File: config.mk
export PLATFORM = ihp-sg13g2
export DESIGN_NAME = apb_regfile_slave_flat
export DESIGN_NICKNAME = d
export VERILOG_FILES = /design/src/rtl/apb_slv_pkg.sv /design/src/rtl/apb_slv_if.sv /design/src/rtl/apb_slv_regfile.sv /design/src/rtl/apb_regfile_slave.sv /design/src/flat_wrapper.sv
export SDC_FILE = /design/constraint.sdc
export NUM_CORES = 1
export LEC_CHECK = 0
export BUFFER_PORTS_ARGS = -buffer_cell sg13g2_buf_2
export CELL_PAD_IN_SITES_DETAIL_PLACEMENT = 0
export CELL_PAD_IN_SITES_GLOBAL_PLACEMENT = 2
export CORE_MARGIN = 17
export CORE_UTILIZATION = 25
export CTS_BUF_LIST = sg13g2_buf_8 sg13g2_buf_16
export DETAILED_ROUTE_END_ITERATION = 10
export GPL_TIMING_DRIVEN = 0
export PLACE_DENSITY = 0.55
export SLEW_MARGIN = 20
export SYNTH_ARGS = -nofsm -noshare
export SYNTH_HDL_FRONTEND = slang
export SYNTH_HIERARCHICAL = 1
export SYNTH_SLANG_ARGS = --single-unit
File: constraint.sdc
create_clock -name pclk -period 1.45 [get_ports pclk]
set_input_delay 0.29 -clock pclk [delete_from_list [all_inputs] [get_ports pclk]]
set_output_delay 0.29 -clock pclk [all_outputs]
set_load 0.1 [all_outputs]
File: src/rtl/apb_slv_pkg.sv
// Shared types and constants for the APB register-file slave.
// Optional byte strobes are enabled with the APB_SLV_PSTRB_EN macro.
package apb_slv_pkg;

    typedef enum logic [1:0] {
        IDLE   = 2'd0,
        SETUP  = 2'd1,
        ACCESS = 2'd2
    } apb_state_t;

    localparam int WAIT_STATES_MAX = 15;
    localparam int WAIT_CNT_W      = 4;

    // Byte-offset bits inside one data word (8->0, 16->1, 32->2, 64->3).
    function automatic int addr_lsb(input int data_width);
        return $clog2(data_width / 8);
    endfunction

endpackage

File: src/rtl/apb_slv_if.sv
// APB bus bundle between a master and the register-file slave.
// pstrb exists only when APB_SLV_PSTRB_EN is defined.
interface apb_slv_if #(
    parameter int ADDR_WIDTH = 8,
    parameter int DATA_WIDTH = 32
);
    // Handshake: a transfer is a setup cycle (pselx=1, penable=0) followed by
    // access cycles (pselx=1, penable=1) with all request fields held stable;
    // it completes on the rising edge where pready=1, and pslave_error/prdata
    // are meaningful only in that cycle.
    logic                    pselx;
    logic                    penable;
    logic                    pwrite;
    logic [ADDR_WIDTH-1:0]   paddr;
    logic [DATA_WIDTH-1:0]   pwdata;
`ifdef APB_SLV_PSTRB_EN
    logic [DATA_WIDTH/8-1:0] pstrb;
`endif
    logic [DATA_WIDTH-1:0]   prdata;
    logic                    pready;
    logic                    pslave_error;

    modport master (
        output pselx, penable, pwrite, paddr, pwdata,
`ifdef APB_SLV_PSTRB_EN
        output pstrb,
`endif
        input  prdata, pready, pslave_error
    );

    modport slave (
        input  pselx, penable, pwrite, paddr, pwdata,
`ifdef APB_SLV_PSTRB_EN
        input  pstrb,
`endif
        output prdata, pready, pslave_error
    );

endinterface

File: src/rtl/apb_slv_regfile.sv
// DEPTH x DATA_WIDTH register array: synchronous clear, byte-strobed
// write port and combinational read port.
module apb_slv_regfile #(
    parameter int DATA_WIDTH = 32,
    parameter int DEPTH      = 16,
    parameter int IDX_WIDTH  = 4
) (
    input  logic                    i_clk,
    input  logic                    i_rst,
    input  logic                    i_we,
    input  logic [IDX_WIDTH-1:0]    i_widx,
    input  logic [DATA_WIDTH-1:0]   i_wdata,
    input  logic [DATA_WIDTH/8-1:0] i_strb,
    input  logic [IDX_WIDTH-1:0]    i_ridx,
    output logic [DATA_WIDTH-1:0]   o_rdata
);

    localparam int LANES = DATA_WIDTH / 8;

    logic [DATA_WIDTH-1:0] r_mem [DEPTH];

    always_ff @(posedge i_clk) begin
        if (i_rst) begin
            for (int i = 0; i < DEPTH; i++) r_mem[i] <= '0;
        end else if (i_we) begin
            for (int i = 0; i < DEPTH; i++) begin
                if (i_widx == IDX_WIDTH'(i)) begin
                    for (int b = 0; b < LANES; b++) begin
                        if (i_strb[b]) r_mem[i][8*b +: 8] <= i_wdata[8*b +: 8];
                    end
                end
            end
        end
    end

    // Indices at or beyond DEPTH read as zero; the top never lets them through.
    always_comb begin
        o_rdata = '0;
        for (int i = 0; i < DEPTH; i++) begin
            if (i_ridx == IDX_WIDTH'(i)) o_rdata = r_mem[i];
        end
    end

endmodule

File: src/rtl/apb_regfile_slave.sv
// APB slave fronting a register file: FSM, wait-state counter, error decode.
// Define APB_SLV_PSTRB_EN for byte-lane masked writes via pstrb.
module apb_regfile_slave
    import apb_slv_pkg::*;
#(
    parameter int ADDR_WIDTH  = 8,
    parameter int DATA_WIDTH  = 32,
    parameter int DEPTH       = 16,
    parameter int WAIT_STATES = 0
) (
    input  logic       pclk,
    input  logic       preset,
    apb_slv_if.slave   bus,
    output apb_state_t o_state
);

    localparam int ADDR_LSB = addr_lsb(DATA_WIDTH);
    localparam int SW       = DATA_WIDTH / 8;
    localparam int IW       = (DEPTH > 1) ? $clog2(DEPTH) : 1;
    localparam int WS_EFF   = (WAIT_STATES > WAIT_STATES_MAX) ? WAIT_STATES_MAX : WAIT_STATES;
    localparam logic [ADDR_WIDTH-1:0] LSB_MASK = ADDR_WIDTH'((1 << ADDR_LSB) - 1);

    apb_state_t              r_state, w_next_state;
    logic [WAIT_CNT_W-1:0]   r_wait_cnt, w_wait_cnt_nxt;
    logic [ADDR_WIDTH-1:0]   r_addr;
    logic                    r_write;
    logic [DATA_WIDTH-1:0]   r_wdata;
    logic [SW-1:0]           w_strb;
    logic                    w_capture, w_done, w_err, w_we;
    logic [ADDR_WIDTH-1:0]   w_idx_full;
    logic [IW-1:0]           w_idx;
    logic [DATA_WIDTH-1:0]   w_rdata;
`ifdef APB_SLV_PSTRB_EN
    logic [SW-1:0]           r_strb;
`endif

    always_ff @(posedge pclk) begin
        if (preset) begin
            r_state    <= IDLE;
            r_wait_cnt <= '0;
            r_addr     <= '0;
            r_write    <= 1'b0;
            r_wdata    <= '0;
`ifdef APB_SLV_PSTRB_EN
            r_strb     <= '0;
`endif
        end else begin
            r_state    <= w_next_state;
            r_wait_cnt <= w_wait_cnt_nxt;
            if (w_capture) begin
                r_addr  <= bus.paddr;
                r_write <= bus.pwrite;
                r_wdata <= bus.pwdata;
`ifdef APB_SLV_PSTRB_EN
                r_strb  <= bus.pstrb;
`endif
            end
        end
    end

`ifdef APB_SLV_PSTRB_EN
    assign w_strb = r_strb;
`else
    assign w_strb = '1;
`endif

    // SETUP is the first access cycle after capture; ACCESS covers the rest.
    always_comb begin
        w_next_state   = r_state;
        w_wait_cnt_nxt = r_wait_cnt;
        w_capture      = 1'b0;
        w_done         = 1'b0;
        case (r_state)
            IDLE: begin
                if (bus.pselx && !bus.penable) begin
                    w_next_state   = SETUP;
                    w_capture      = 1'b1;
                    w_wait_cnt_nxt = WAIT_CNT_W'(WS_EFF);
                end
            end
            SETUP, ACCESS: begin
                if (r_wait_cnt == '0) begin
                    w_done = 1'b1;
                    if (bus.pselx && !bus.penable) begin
                        w_next_state   = SETUP;
                        w_capture      = 1'b1;
                        w_wait_cnt_nxt = WAIT_CNT_W'(WS_EFF);
                    end else begin
                        w_next_state = IDLE;
                    end
                end else if (!bus.pselx) begin
                    w_next_state   = IDLE;
                    w_wait_cnt_nxt = '0;
                end else begin
                    w_next_state   = ACCESS;
                    w_wait_cnt_nxt = r_wait_cnt - 1'b1;
                end
            end
            default: begin
                w_next_state   = IDLE;
                w_wait_cnt_nxt = '0;
            end
        endcase
    end

    // Error decode works only on captured request fields.
    assign w_idx_full = r_addr >> ADDR_LSB;
    assign w_idx      = IW'(w_idx_full);
    assign w_err      = (|(r_addr & LSB_MASK)) || (32'(w_idx_full) >= 32'(DEPTH));
    assign w_we       = w_done && r_write && !w_err;

    apb_slv_regfile #(
        .DATA_WIDTH (DATA_WIDTH),
        .DEPTH      (DEPTH),
        .IDX_WIDTH  (IW)
    ) u_regfile (
        .i_clk   (pclk),
        .i_rst   (preset),
        .i_we    (w_we),
        .i_widx  (w_idx),
        .i_wdata (r_wdata),
        .i_strb  (w_strb),
        .i_ridx  (w_idx),
        .o_rdata (w_rdata)
    );

    assign bus.pready       = w_done;
    assign bus.pslave_error = w_done && w_err;
    assign bus.prdata       = (w_done && !r_write && !w_err) ? w_rdata : '0;
    assign o_state          = r_state;

endmodule
File: src/flat_wrapper.sv
// flat-port wrapper written by rule: the top's interface ports become plain ports
module apb_regfile_slave_flat import apb_slv_pkg::*;
#(
    parameter int ADDR_WIDTH  = 8,
    parameter int DATA_WIDTH  = 32,
    parameter int DEPTH       = 16,
    parameter int WAIT_STATES = 0
)
  (pclk, preset, o_state, bus_pselx, bus_penable, bus_pwrite, bus_paddr, bus_pwdata, bus_prdata, bus_pready, bus_pslave_error);
  apb_slv_if #(.ADDR_WIDTH(ADDR_WIDTH), .DATA_WIDTH(DATA_WIDTH)) bus_i ();
  input  logic pclk;
  input  logic preset;
  output apb_state_t o_state;
  input wire logic [$bits(bus_i.pselx)-1:0] bus_pselx;
  input wire logic [$bits(bus_i.penable)-1:0] bus_penable;
  input wire logic [$bits(bus_i.pwrite)-1:0] bus_pwrite;
  input wire logic [$bits(bus_i.paddr)-1:0] bus_paddr;
  input wire logic [$bits(bus_i.pwdata)-1:0] bus_pwdata;
  output wire logic [$bits(bus_i.prdata)-1:0] bus_prdata;
  output wire logic [$bits(bus_i.pready)-1:0] bus_pready;
  output wire logic [$bits(bus_i.pslave_error)-1:0] bus_pslave_error;
  assign bus_i.pselx = bus_pselx;
  assign bus_i.penable = bus_penable;
  assign bus_i.pwrite = bus_pwrite;
  assign bus_i.paddr = bus_paddr;
  assign bus_i.pwdata = bus_pwdata;
  assign bus_prdata = bus_i.prdata;
  assign bus_pready = bus_i.pready;
  assign bus_pslave_error = bus_i.pslave_error;
  apb_regfile_slave #(.ADDR_WIDTH(ADDR_WIDTH), .DATA_WIDTH(DATA_WIDTH), .DEPTH(DEPTH), .WAIT_STATES(WAIT_STATES)) u_core (.pclk(pclk), .preset(preset), .bus(bus_i), .o_state(o_state));
endmodule
==> flow_metrics.env, run 1 <==
export IMPL_final_setup_tns_ps=-280450
export IMPL_grt_pass1_vias=28420
export IMPL_max_slew_margin_pct=68.6
export IMPL_synth_area_um2=56800
export IMPL_critPathMaxStageDelay_ps=300
export IMPL_fmax_mhz=407
export IMPL_metal2_usage_pct=27.2
export IMPL_worst_r2r_setup_slack_ps=-680
export IMPL_dpl_cell_count=4266
export IMPL_violations="max-fanout violations, negative setup slack"
export IMPL_maxCapViolCount=0
export IMPL_synth_distinct_cells=39
export IMPL_cts_max_level=4
export IMPL_fp_dieW_um=511
export IMPL_grtUsagemetal3_pct=22.5
export IMPL_hold_viol_final=0
export IMPL_grt_use_metal4_pct=0.926
export IMPL_insertion_delay_ps=370
export IMPL_routed_wl_um=259000
export IMPL_drt_initial_drc_count=2443
export IMPL_synth_ff_latch_count=559
export IMPL_antenna_found_initial=5
export IMPL_end_kind="primary output"
export IMPL_io_buffers=79
export IMPL_multi_input_area_um2=23600
export IMPL_clock_root_buffer="buf_16"
export IMPL_powerDensity_nw_per_um2=488
export IMPL_worstHoldPathType="in2reg"
export IMPL_viasPerCell=6.19
export IMPL_cp_slowest_cell="a221oi_1"
export IMPL_overflow=0
export IMPL_crit_chain="buf_8, buf_16, buf_16, buf_16, buf_16, buf_16, buf_16, buf_16, a221oi_1, a21oi_2, a221oi_1, nand2b_1, and2_2, buf_16"
export IMPL_dieHeight_um=511
export IMPL_clockBufferDepth=3
export IMPL_synth_commonest_cells="750 x nand2_1, 559 x dfrbpq_1, 363 x o21ai_1, 362 x nand2b_1, 225 x a21oi_1"
export IMPL_drive_gt1_share_pct=23.9
export IMPL_path_class="reg2out"
export IMPL_path_max_fanout=5
export IMPL_coreArea_um2=225000
export IMPL_drtAntennaViolNets=0
export IMPL_synth_top_area_cell="dfrbpq_1"
export IMPL_fin_crit_sh_pct=170
export IMPL_p_leak_uw=9.73
export IMPL_routabilityCongestion=0.493
export IMPL_hpwlAfterDp_um=200000
export IMPL_cpMostUsedCell="buf_16"
export IMPL_fin_skew_ps=13.4
export IMPL_clkTransAtPathRegs_ps=30
export IMPL_fill_cells=14343
export IMPL_synth_most_common_cell="nand2_1"
export IMPL_busiest_layer="Metal2"
export IMPL_status="finished, violations left"
export IMPL_final_cells=4696
export IMPL_drc=0
export IMPL_synth_ff_type="dfrbpq_1"
export IMPL_setup_ws_ps=-1010
export IMPL_start_util_pct=25.2
export IMPL_cts_tree="built"
export IMPL_cts_sinks=559
export IMPL_fin_nets=4728
export IMPL_ys_warn_count=5
export IMPL_cts_buffers=87
export IMPL_yosysTopAreaCellShare_pct=48.2
export IMPL_rsz0062_at_grt="true"
export IMPL_grt_pass1_wl_um=327000
export IMPL_synth_seq_area_share_pct=48.2
export IMPL_required_ps=1160
export IMPL_routedWlPerCell_um=55.2
export IMPL_vias=29058
export IMPL_syn_to_final_growth_pct=42.3
export IMPL_die_area_um2=261000
export IMPL_setup_viol=578
export IMPL_grt_start_max_net_pins=17
export IMPL_arrival_ps=2170
export IMPL_cts_hold_buf=0
export IMPL_period_minus_slack_ps=2460
export IMPL_num_rows=125
export IMPL_worstMarginPinSlew_ps=786
export IMPL_netlist_instances=3401
export IMPL_taps=0
export IMPL_track_usage_pct=12.6
export IMPL_vdd_drop_max_mv=13.1
export IMPL_seq_area_um2=27400
export IMPL_slew_violations=0
export IMPL_pin_count=81
export IMPL_dr_pass1_iters=5
export IMPL_avgSynthCellArea_um2=16.7
export IMPL_drv_fanout=3
export IMPL_place_ws_ps=-2970
export IMPL_crit_path_start_kind="flop"
export IMPL_synthTopCellsByArea="dfrbpq_1 48%, nand2_1 9.6%, o21ai_1 5.8%, nand2b_1 5.8%, buf_16 3.8%"
metrics by stage:
step / instance area, µm² / util [%] / power (µW) / hold WS (ps)
floorplan: 61200 / - / 22300 / 267
global placement: 61900 / 27.5 / 23400 / 286
detailed placement: 63500 / 28.2 / 23600 / 291
CTS: 76700 / 34.1 / 39400 / 21.3
global route: 80800 / 35.9 / 40200 / 53.3
finish: 80800 / 35.9 / 39400 / 124
layer usage:
layer	share of wire, %	wire, µm
Metal3	49	127000
Metal4	5.5	14300
Metal5	0.28	726
Metal2	45	117000
report_power, final:
| group | internal [µW] | switching, µW | total, µW |
|---|---|---|---|
| registers | 21000 | 21.2 | 21000 |
| logic | 1300 | 1950 | 3250 |
| clock network | 9720 | 5460 | 15200 |
| total | 32000 | 7430 | 39400 |
kinds of logic after synthesis:
family | share of synthesized area [%]
AO/OA/AOI/OAI | 13.5
multiplexers | 3.96
AND/OR/NAND/NOR | 22.3
other | 0.0256
buffers and inverters | 12.0
flip-flops | 48.2
XOR/XNOR | 0.0256
critical path: cells and delay by family, from the launching register on:
| kind | cells | cell delay (ps) |
|---|---|---|
| AND/OR/NAND/NOR | 2 | 280 |
| AO/OA/AOI/OAI | 3 | 610 |
| flip-flops | 1 | 210 |
| buffers and inverters | 9 | 680 |
worst paths after layout:
| kind | start | to | cells after the start |
|---|---|---|---|
| hold / removal | bus_pselx | u_core/o_state[1]$_SDFFE_PP0P_ | 3 |
| setup / recovery | u_core/r_addr[2]$_SDFFE_PP0P_ | bus_prdata[20] | 14 |
| setup reg to reg | u_core/r_wait_cnt[1]$_SDFF_PP0_ | u_core/u_regfile/r_mem[0][54]$_SDFFCE_PN0P_ | 20 |
| hold reg to reg | u_core/u_regfile/r_mem[1][224]$_DFFE_PP_ | u_core/u_regfile/r_mem[1][224]$_DFFE_PP_ | 2 |
area by class of cell:
| cell class | count | share of cell area [%] |
|---|---|---|
| Buffer | 378 | 9.53 |
| Clock inverter | 1 | 0.00673 |
| Clock buffer | 97 | 5.44 |
| Timing Repair Buffer | 633 | 16.6 |
| Inverter | 16 | 0.150 |
| Sequential cell | 559 | 33.9 |
| Tie cell | 567 | 5.09 |
| Antenna cell | 4 | 0.0269 |
| Multi-Input combinational cell | 2441 | 29.2 |
placed cells by master, fill, tap and decap left out, drive strengths merged:
cell type / count
nor4: 4
inv: 17
a22oi: 173
antennanp: 4
nand2b: 364
nand4: 14
and3: 4
o21ai: 363
dfrbpq: 559
a21oi: 225
xor2: 1
or2: 34
and4: 2
tiehi: 567
nand2: 759
nor2: 114
nor3: 7
a21o: 8
or3: 3
and2: 59
or4: 13
mux4: 8
nand3: 40
a221oi: 24
mux2: 107
buf: 1108
nor2b: 115
registers in the layout, summed over array words and instances, names as in the netlist:
name and cells:
u_core/r_wdata 32, u_core/u_regfile/r_mem 512, u_core/r_wait_cnt 4, u_core/r_addr 8, u_core/r_write 1, u_core/o_state 2
what timing repair did:
item,in CTS,in global routing
resized for setup,761,373
pin swaps,146,219
endpoints found under the setup margin,578,578
setup buffers,199,142
Power figures use the tool's default switching activity.
==> run 2, diff against run 1 <==
CELL_PAD_IN_SITES_DETAIL_PLACEMENT = 1   (was 0)
CELL_PAD_IN_SITES_GLOBAL_PLACEMENT = 1   (was 2)
PLACE_DENSITY = 0.48   (was 0.55)
SYNTH_HIERARCHICAL = unset   (was 1)
==> flow_metrics.env, run 2 <==
export IMPL_drc=0
export IMPL_violations="max-fanout violations, negative setup slack"
export IMPL_routedWlPerCell_um=58.9
export IMPL_clock_root_buffer="buf_16"
export IMPL_routed_wl_um=274000
export IMPL_muxShareOfSynthArea_pct=3.51
export IMPL_drt_initial_drc_count=2787
export IMPL_worst_r2r_setup_slack_ps=-410
export IMPL_synth_ff_type="dfrbpq_1"
export IMPL_fill_cells=14676
export IMPL_period_minus_slack_ps=2310
export IMPL_synth_seq_area_share_pct=50.1
export IMPL_wl_metal4_um=19900
export IMPL_cts_max_level=4
export IMPL_synth_distinct_cells=33
export IMPL_synth_ff_latch_count=559
export IMPL_start_util_pct=25.2
export IMPL_viasPerCell=6.53
export IMPL_track_usage_pct=13.6
export IMPL_taps=0
export IMPL_hold_viol_final=0
export IMPL_synth_xor_area_share_pct=0.0265
export IMPL_syn_to_final_growth_pct=50.1
export IMPL_arrival_ps=2020
export IMPL_path_class="reg2out"
export IMPL_r2r_cells=16
export IMPL_cts_tree="built"
export IMPL_synth_compound_area_share_pct=14.4
export IMPL_fmax_mhz=433
export IMPL_final_cell_mix="699 x nand2_1, 559 x tiehi, 551 x dfrbpq_1, 465 x nand2_2, 363 x a21oi_1"
export IMPL_worstMarginPinSlew_ps=611
export IMPL_hold_end="u_core.r_wdata[0]$_SDFFE_PP0P_"
export IMPL_dr_pass1_iters=5
export IMPL_wl_metal2_um=122000
export IMPL_synth_area_um2=54700
export IMPL_antenna_found_initial=2
export IMPL_synth_most_common_cell="nand2_1"
export IMPL_routabilityCongestion=0.516
export IMPL_reg2reg_to="u_core.u_regfile.r_mem[0][13]$_SDFFCE_PN0P_"
export IMPL_drv_fanout=1
export IMPL_holdWs_ps=110
export IMPL_io_buffers=79
export IMPL_num_rows=123
export IMPL_clkTransAtPathRegs_ps=30
export IMPL_hpwlAfterDp_um=214000
export IMPL_synthTopCellsByArea="dfrbpq_1 50%, nand2_1 12%, a21oi_1 9.9%, nand2_2 5.4%, mux2_1 2.9%"
export IMPL_grt_start_max_net_pins=17
export IMPL_ys_warn_count=1
export IMPL_min_path_cells=3
export IMPL_die_area_um2=252000
export IMPL_max_slew_margin_pct=75.6
export IMPL_fin_skew_ps=11.4
export IMPL_insertion_delay_ps=370
export IMPL_cts_buffers=87
export IMPL_drive_gt1_share_pct=34.2
export IMPL_fin_crit_sh_pct=159
export IMPL_largest_reg_flops=512
export IMPL_fp_dieW_um=502
export IMPL_synth_comb_area_leader="simple AND/OR/NAND/NOR gates"
export IMPL_final_common_cell="nand2_1"
export IMPL_grt_pass1_vias=29605
export IMPL_reg_top3="u_core.u_regfile.r_mem (512), u_core.r_wdata (32), u_core.r_addr (8)"
export IMPL_regMostFlops="u_core.u_regfile.r_mem"
export IMPL_clockBufferDepth=3
export IMPL_overflow=0
export IMPL_netlist_instances=3337
export IMPL_worstHoldPathType="in2reg"
export IMPL_synth_top_area_cell="dfrbpq_1"
export IMPL_fin_nets=4694
export IMPL_cts_sinks=559
export IMPL_pin_count=81
export IMPL_yosysTopAreaCellShare_pct=50.1
export IMPL_setup_viol=581
export IMPL_vias=30409
export IMPL_yosys_area_share_simple_pct=22.4
export IMPL_setup_ws_ps=-858
export IMPL_wl_metal3_um=131000
export IMPL_worstHoldStart="bus_pwdata[0]"
export IMPL_fin_util_pct=37.8
export IMPL_dieHeight_um=502
export IMPL_path_max_fanout=7
export IMPL_synth_commonest_cells="894 x nand2_1, 594 x a21oi_1, 559 x dfrbpq_1, 270 x nand2_2, 172 x buf_1"
export IMPL_rsz0062_at_grt="true"
export IMPL_avgSynthCellArea_um2=16.4
export IMPL_required_ps=1160
export IMPL_routed_top_layer="Metal5"
export IMPL_worstReg2RegStart="u_core.r_wait_cnt[0]$_SDFF_PP0_"
export IMPL_slew_violations=0
export IMPL_end_kind="primary output"
export IMPL_p_leak_uw=8.84
export IMPL_crit_path_start_kind="flop"
export IMPL_status="finished, violations left"
export IMPL_maxCapViolCount=0
export IMPL_powerDensity_nw_per_um2=478
export IMPL_grt_pass1_wl_um=342000
export IMPL_coreArea_um2=217000
export IMPL_drtAntennaViolNets=0
export IMPL_vdd_drop_max_mv=19.2
run 2: cell types whose count changed after synthesis, sizes merged, moves of 40 or more:
cell / before / now
o21ai: 363 / 43
nand2: 759 / 1164
and2: 59 / 16
nor2b: 115 / 22
nand2b: 364 / 16
a21oi: 225 / 614
nand3: 40 / 87
nor2: 114 / 74
run 2: worst max-delay path by stage:
stage | from | to | depth (start not counted)
after detailed placement | u_core.r_addr[4]$_SDFFE_PP0P_ | bus_prdata[10] | 14
after floorplan | u_core.o_state[0]$_SDFFE_PP0P_ | bus_prdata[0] | 7
final | u_core.r_addr[4]$_SDFFE_PP0P_ | bus_prdata[1] | 10
after global placement | u_core.r_addr[5]$_SDFFE_PP0P_ | bus_prdata[23] | 9
after global routing | u_core.r_addr[4]$_SDFFE_PP0P_ | bus_prdata[7] | 11
after CTS | u_core.r_addr[4]$_SDFFE_PP0P_ | bus_prdata[23] | 13
run 2: power breakdown:
| part | total [µW] | switching (µW) | internal (µW) |
|---|---|---|---|
| clock | 15200 | 5490 | 9720 |
| combinational | 3040 | 1960 | 1090 |
| sequential | 21000 | 12.1 | 21000 |
run 2: per-stage QoR:
| step | instances | setup slack, ps | total power, µW | area (µm²) | setup TNS [ps] |
|---|---|---|---|---|---|
| final | 4659 | -858 | 39200 | 82100 | -180420 |
| after global placement | 3974 | -1500 | 22900 | 59700 | -169900 |
| after CTS | 4511 | -972 | 38900 | 73700 | -177480 |
| after global routing | 4658 | -1040 | 39900 | 82000 | -244750 |
| after floorplan | 3895 | -317 | 21900 | 58900 | -9970 |
| after detailed placement | 4260 | -2680 | 23100 | 61700 | -457460 |
run 2: cell type report:
| cell class | count | area, µm² | share of cell area, % |
|---|---|---|---|
| inverter | 25 | 171 | 0.208 |
| clock inverter | 1 | 5.44 | 0.00663 |
| sequential | 559 | 27400 | 33.4 |
| tie | 559 | 4060 | 4.94 |
| clock buffer | 97 | 4400 | 5.36 |
| buffer | 348 | 7100 | 8.65 |
| antenna | 1 | 5.44 | 0.00663 |
| multi-input combinational | 2375 | 24400 | 29.8 |
| timing repair buffer | 694 | 14500 | 17.7 |
run 2: per-layer routing:
metal	up-vias	GRT usage [%]
Metal1	13780	-
Metal2	15100	29.4
Metal3	1433	24.0
Metal4	96	1.45
Metal5	-	0
run 2: timing repair:
action	CTS	global route
hold endpoints to repair	20	0
resized for setup	786	846
hold buffers	20	0
setup buffers	146	166
setup endpoints to repair	582	583
pin swaps	109	317
run 2: critical path: stages (launching register included):
cell	delay [ps]
dfrbpq_2	230
buf_8	100
buf_16	70
nor2b_1	190
buf_8	140
buf_2	200
a22oi_1	130
nor2_1	190
nor4_2	120
a21oi_2	140
buf_8	140
run 2: cells by family after synthesis:
logic type / Yosys count
muxes: 96
DFF: 559
AOI/OAI and AO/OA: 818
other: 1
xor gates and xnor gates: 1
and+or+nand+nor: 1460
buffers and inverters: 402
==> run 3, diff against run 2 <==
SYNTH_HIERARCHICAL = 1   (was unset)
==> flow_metrics.env, run 3 (synthesized netlist as in run 1, its figures left out) <==
export IMPL_status="finished, violations left"
export IMPL_violations="max-fanout violations, negative setup slack"
export IMPL_wl_metal4_um=15400
export IMPL_slew_violations=0
export IMPL_cts_buffers=87
export IMPL_grt_pass1_wl_um=329000
export IMPL_dr_pass1_iters=5
export IMPL_insertion_delay_ps=370
export IMPL_arrival_ps=2210
export IMPL_viasPerCell=6.29
export IMPL_routedWlPerCell_um=55.0
export IMPL_cpMostUsedCell="buf_8"
export IMPL_vias=29502
export IMPL_taps=0
export IMPL_p_leak_uw=9.41
export IMPL_rsz0062_at_grt="true"
export IMPL_routed_top_layer="Metal5"
export IMPL_powerDensity_nw_per_um2=487
export IMPL_crit_chain="buf_8, buf_16, buf_16, nor2b_1, buf_4, buf_8, buf_4, a22oi_1, o21ai_1, nand2_1, nand4_1, and2_2, buf_8"
export IMPL_cts_tree="built"
export IMPL_fp_dieW_um=511
export IMPL_finalPower_uw=39400
export IMPL_fmax_mhz=400
export IMPL_vdd_drop_max_mv=16.5
export IMPL_antenna_found_initial=7
export IMPL_wl_metal3_um=124000
export IMPL_worstHoldPathType="in2reg"
export IMPL_max_slew_margin_pct=75.0
export IMPL_syn_to_final_growth_pct=42.8
export IMPL_die_area_um2=261000
export IMPL_fin_skew_ps=8.66
export IMPL_drc=0
export IMPL_cp_slowest_cell="nand4_1"
export IMPL_drtAntennaViolNets=0
export IMPL_setup_viol=577
export IMPL_cts_sinks=559
export IMPL_hpwlAfterDp_um=199000
export IMPL_fin_nets=4726
export IMPL_end_kind="primary output"
export IMPL_maxCapViolCount=0
export IMPL_crit_path_start_kind="flop"
export IMPL_largest_reg_flops=512
export IMPL_drv_fanout=2
export IMPL_hold_viol_final=0
export IMPL_clkTransAtPathRegs_ps=30
export IMPL_final_area_um2=81100
export IMPL_wl_metal2_um=118000
export IMPL_grt_pass1_vias=29189
export IMPL_start_util_pct=25.2
export IMPL_cts_max_level=4
export IMPL_period_minus_slack_ps=2500
export IMPL_dieHeight_um=511
export IMPL_required_ps=1160
export IMPL_fill_cells=15342
export IMPL_pin_count=81
export IMPL_holdWs_ps=118
export IMPL_drt_initial_drc_count=2662
export IMPL_clockBufferDepth=3
export IMPL_track_usage_pct=12.5
export IMPL_grt_start_max_net_pins=17
export IMPL_drive_gt1_share_pct=24.1
export IMPL_final_cell_mix="567 x tiehi, 565 x nand2_1, 548 x dfrbpq_1, 363 x o21ai_1, 360 x nand2b_1"
export IMPL_fin_util_pct=36.0
export IMPL_placed_cell_area_um2=63500
export IMPL_regMostFlops="u_core/u_regfile/r_mem"
export IMPL_clock_root_buffer="buf_16"
export IMPL_overflow=0
export IMPL_path_class="reg2out"
export IMPL_coreArea_um2=225000
export IMPL_critPathMaxStageDelay_ps=310
export IMPL_multi_input_area_um2=23600
export IMPL_reg_top3="u_core/u_regfile/r_mem (512), u_core/r_wdata (32), u_core/r_addr (8)"
export IMPL_final_common_cell="tiehi"
export IMPL_setup_ws_ps=-1050
export IMPL_worstMarginPinSlew_ps=628
export IMPL_path_max_fanout=8
export IMPL_routed_wl_um=258000
export IMPL_routabilityCongestion=0.500
export IMPL_seq_area_um2=27400
export IMPL_io_buffers=79
export IMPL_num_rows=125
export IMPL_fin_crit_sh_pct=172
run 3: changes by cell type in the layout (fill, tap and decap cells not counted), moves of 31 or more:
cell      before  now
nand2_2      465  194
a21oi_1      363  219
a22oi_1      137  173
o21ai_1       43  363
nand2_1      699  565
nand3_1       87   40
nand2b_1      16  360
nor2_2        27   74
a21oi_2      251    6
nor2b_1       14  103
buf_8        269  214
and2_2         4   35
run 3: what timing repair did:
| action | 4_1_cts | 5_1_grt |
|---|---|---|
| gates resized for setup | 786 | 399 |
| endpoints found under the setup margin | 578 | 578 |
| hold buffers | 0 | 0 |
| setup buffers | 218 | 138 |
| pin swaps | 163 | 185 |
| hold endpoints to repair | 0 | 0 |
run 3: final timing paths:
check / from / slack, ps / depth (start not counted) / endpoint
hold / removal: bus_pselx / 120 / 3 / u_core/o_state[1]$_SDFFE_PP0P_
setup / recovery: u_core/r_addr[5]$_SDFFE_PP0P_ / -1050 / 13 / bus_prdata[7]
setup reg to reg: u_core/r_addr[0]$_SDFFE_PP0P_ / -660 / 21 / u_core/u_regfile/r_mem[0][174]$_SDFFCE_PN0P_
hold reg to reg: u_core/u_regfile/r_mem[1][238]$_DFFE_PP_ / 300 / 2 / u_core/u_regfile/r_mem[1][238]$_DFFE_PP_
run 3: metrics by stage:
step / cells / setup WS [ps] / TNS [ps]
floorplan: 3966 / -159 / -42830
global placement: 4045 / -1040 / -272580
detailed placement: 4266 / -2960 / -581770
CTS: 4580 / -1190 / -224850
global route: 4690 / -1260 / -315350
finish: 4691 / -1050 / -250260
run 3: cell type report:
type | count | area share (%)
Inverter | 16 | 0.159
Antenna cell | 1 | 0.00671
Tie cell | 567 | 5.08
Multi-Input combinational cell | 2441 | 29.1
Buffer | 378 | 9.50
Sequential cell | 559 | 33.8
Timing Repair Buffer | 631 | 16.9
Clock inverter | 1 | 0.00671
Clock buffer | 97 | 5.43
run 3: critical path: cells and delay by family (launching register included):
kind            cells  cell delay [ps]
buf+inv             7              760
compound gates      2              240
flops               1              200
simple gates        4              640
run 3: layer usage:
layer | vias to the layer above | global-route usage (%)
Metal1 | 13832 | -
Metal2 | 14419 | 27.6
Metal4 | 62 | 0.820
Metal5 | - | 0.0714
Metal3 | 1189 | 22.0
run 3: power by group:
| group | internal (µW) | switching, µW |
|---|---|---|
| Sequential | 21000 | 20.2 |
| Combinational | 1330 | 1940 |
| Clock | 9720 | 5470 |
| Total | 32000 | 7430 |
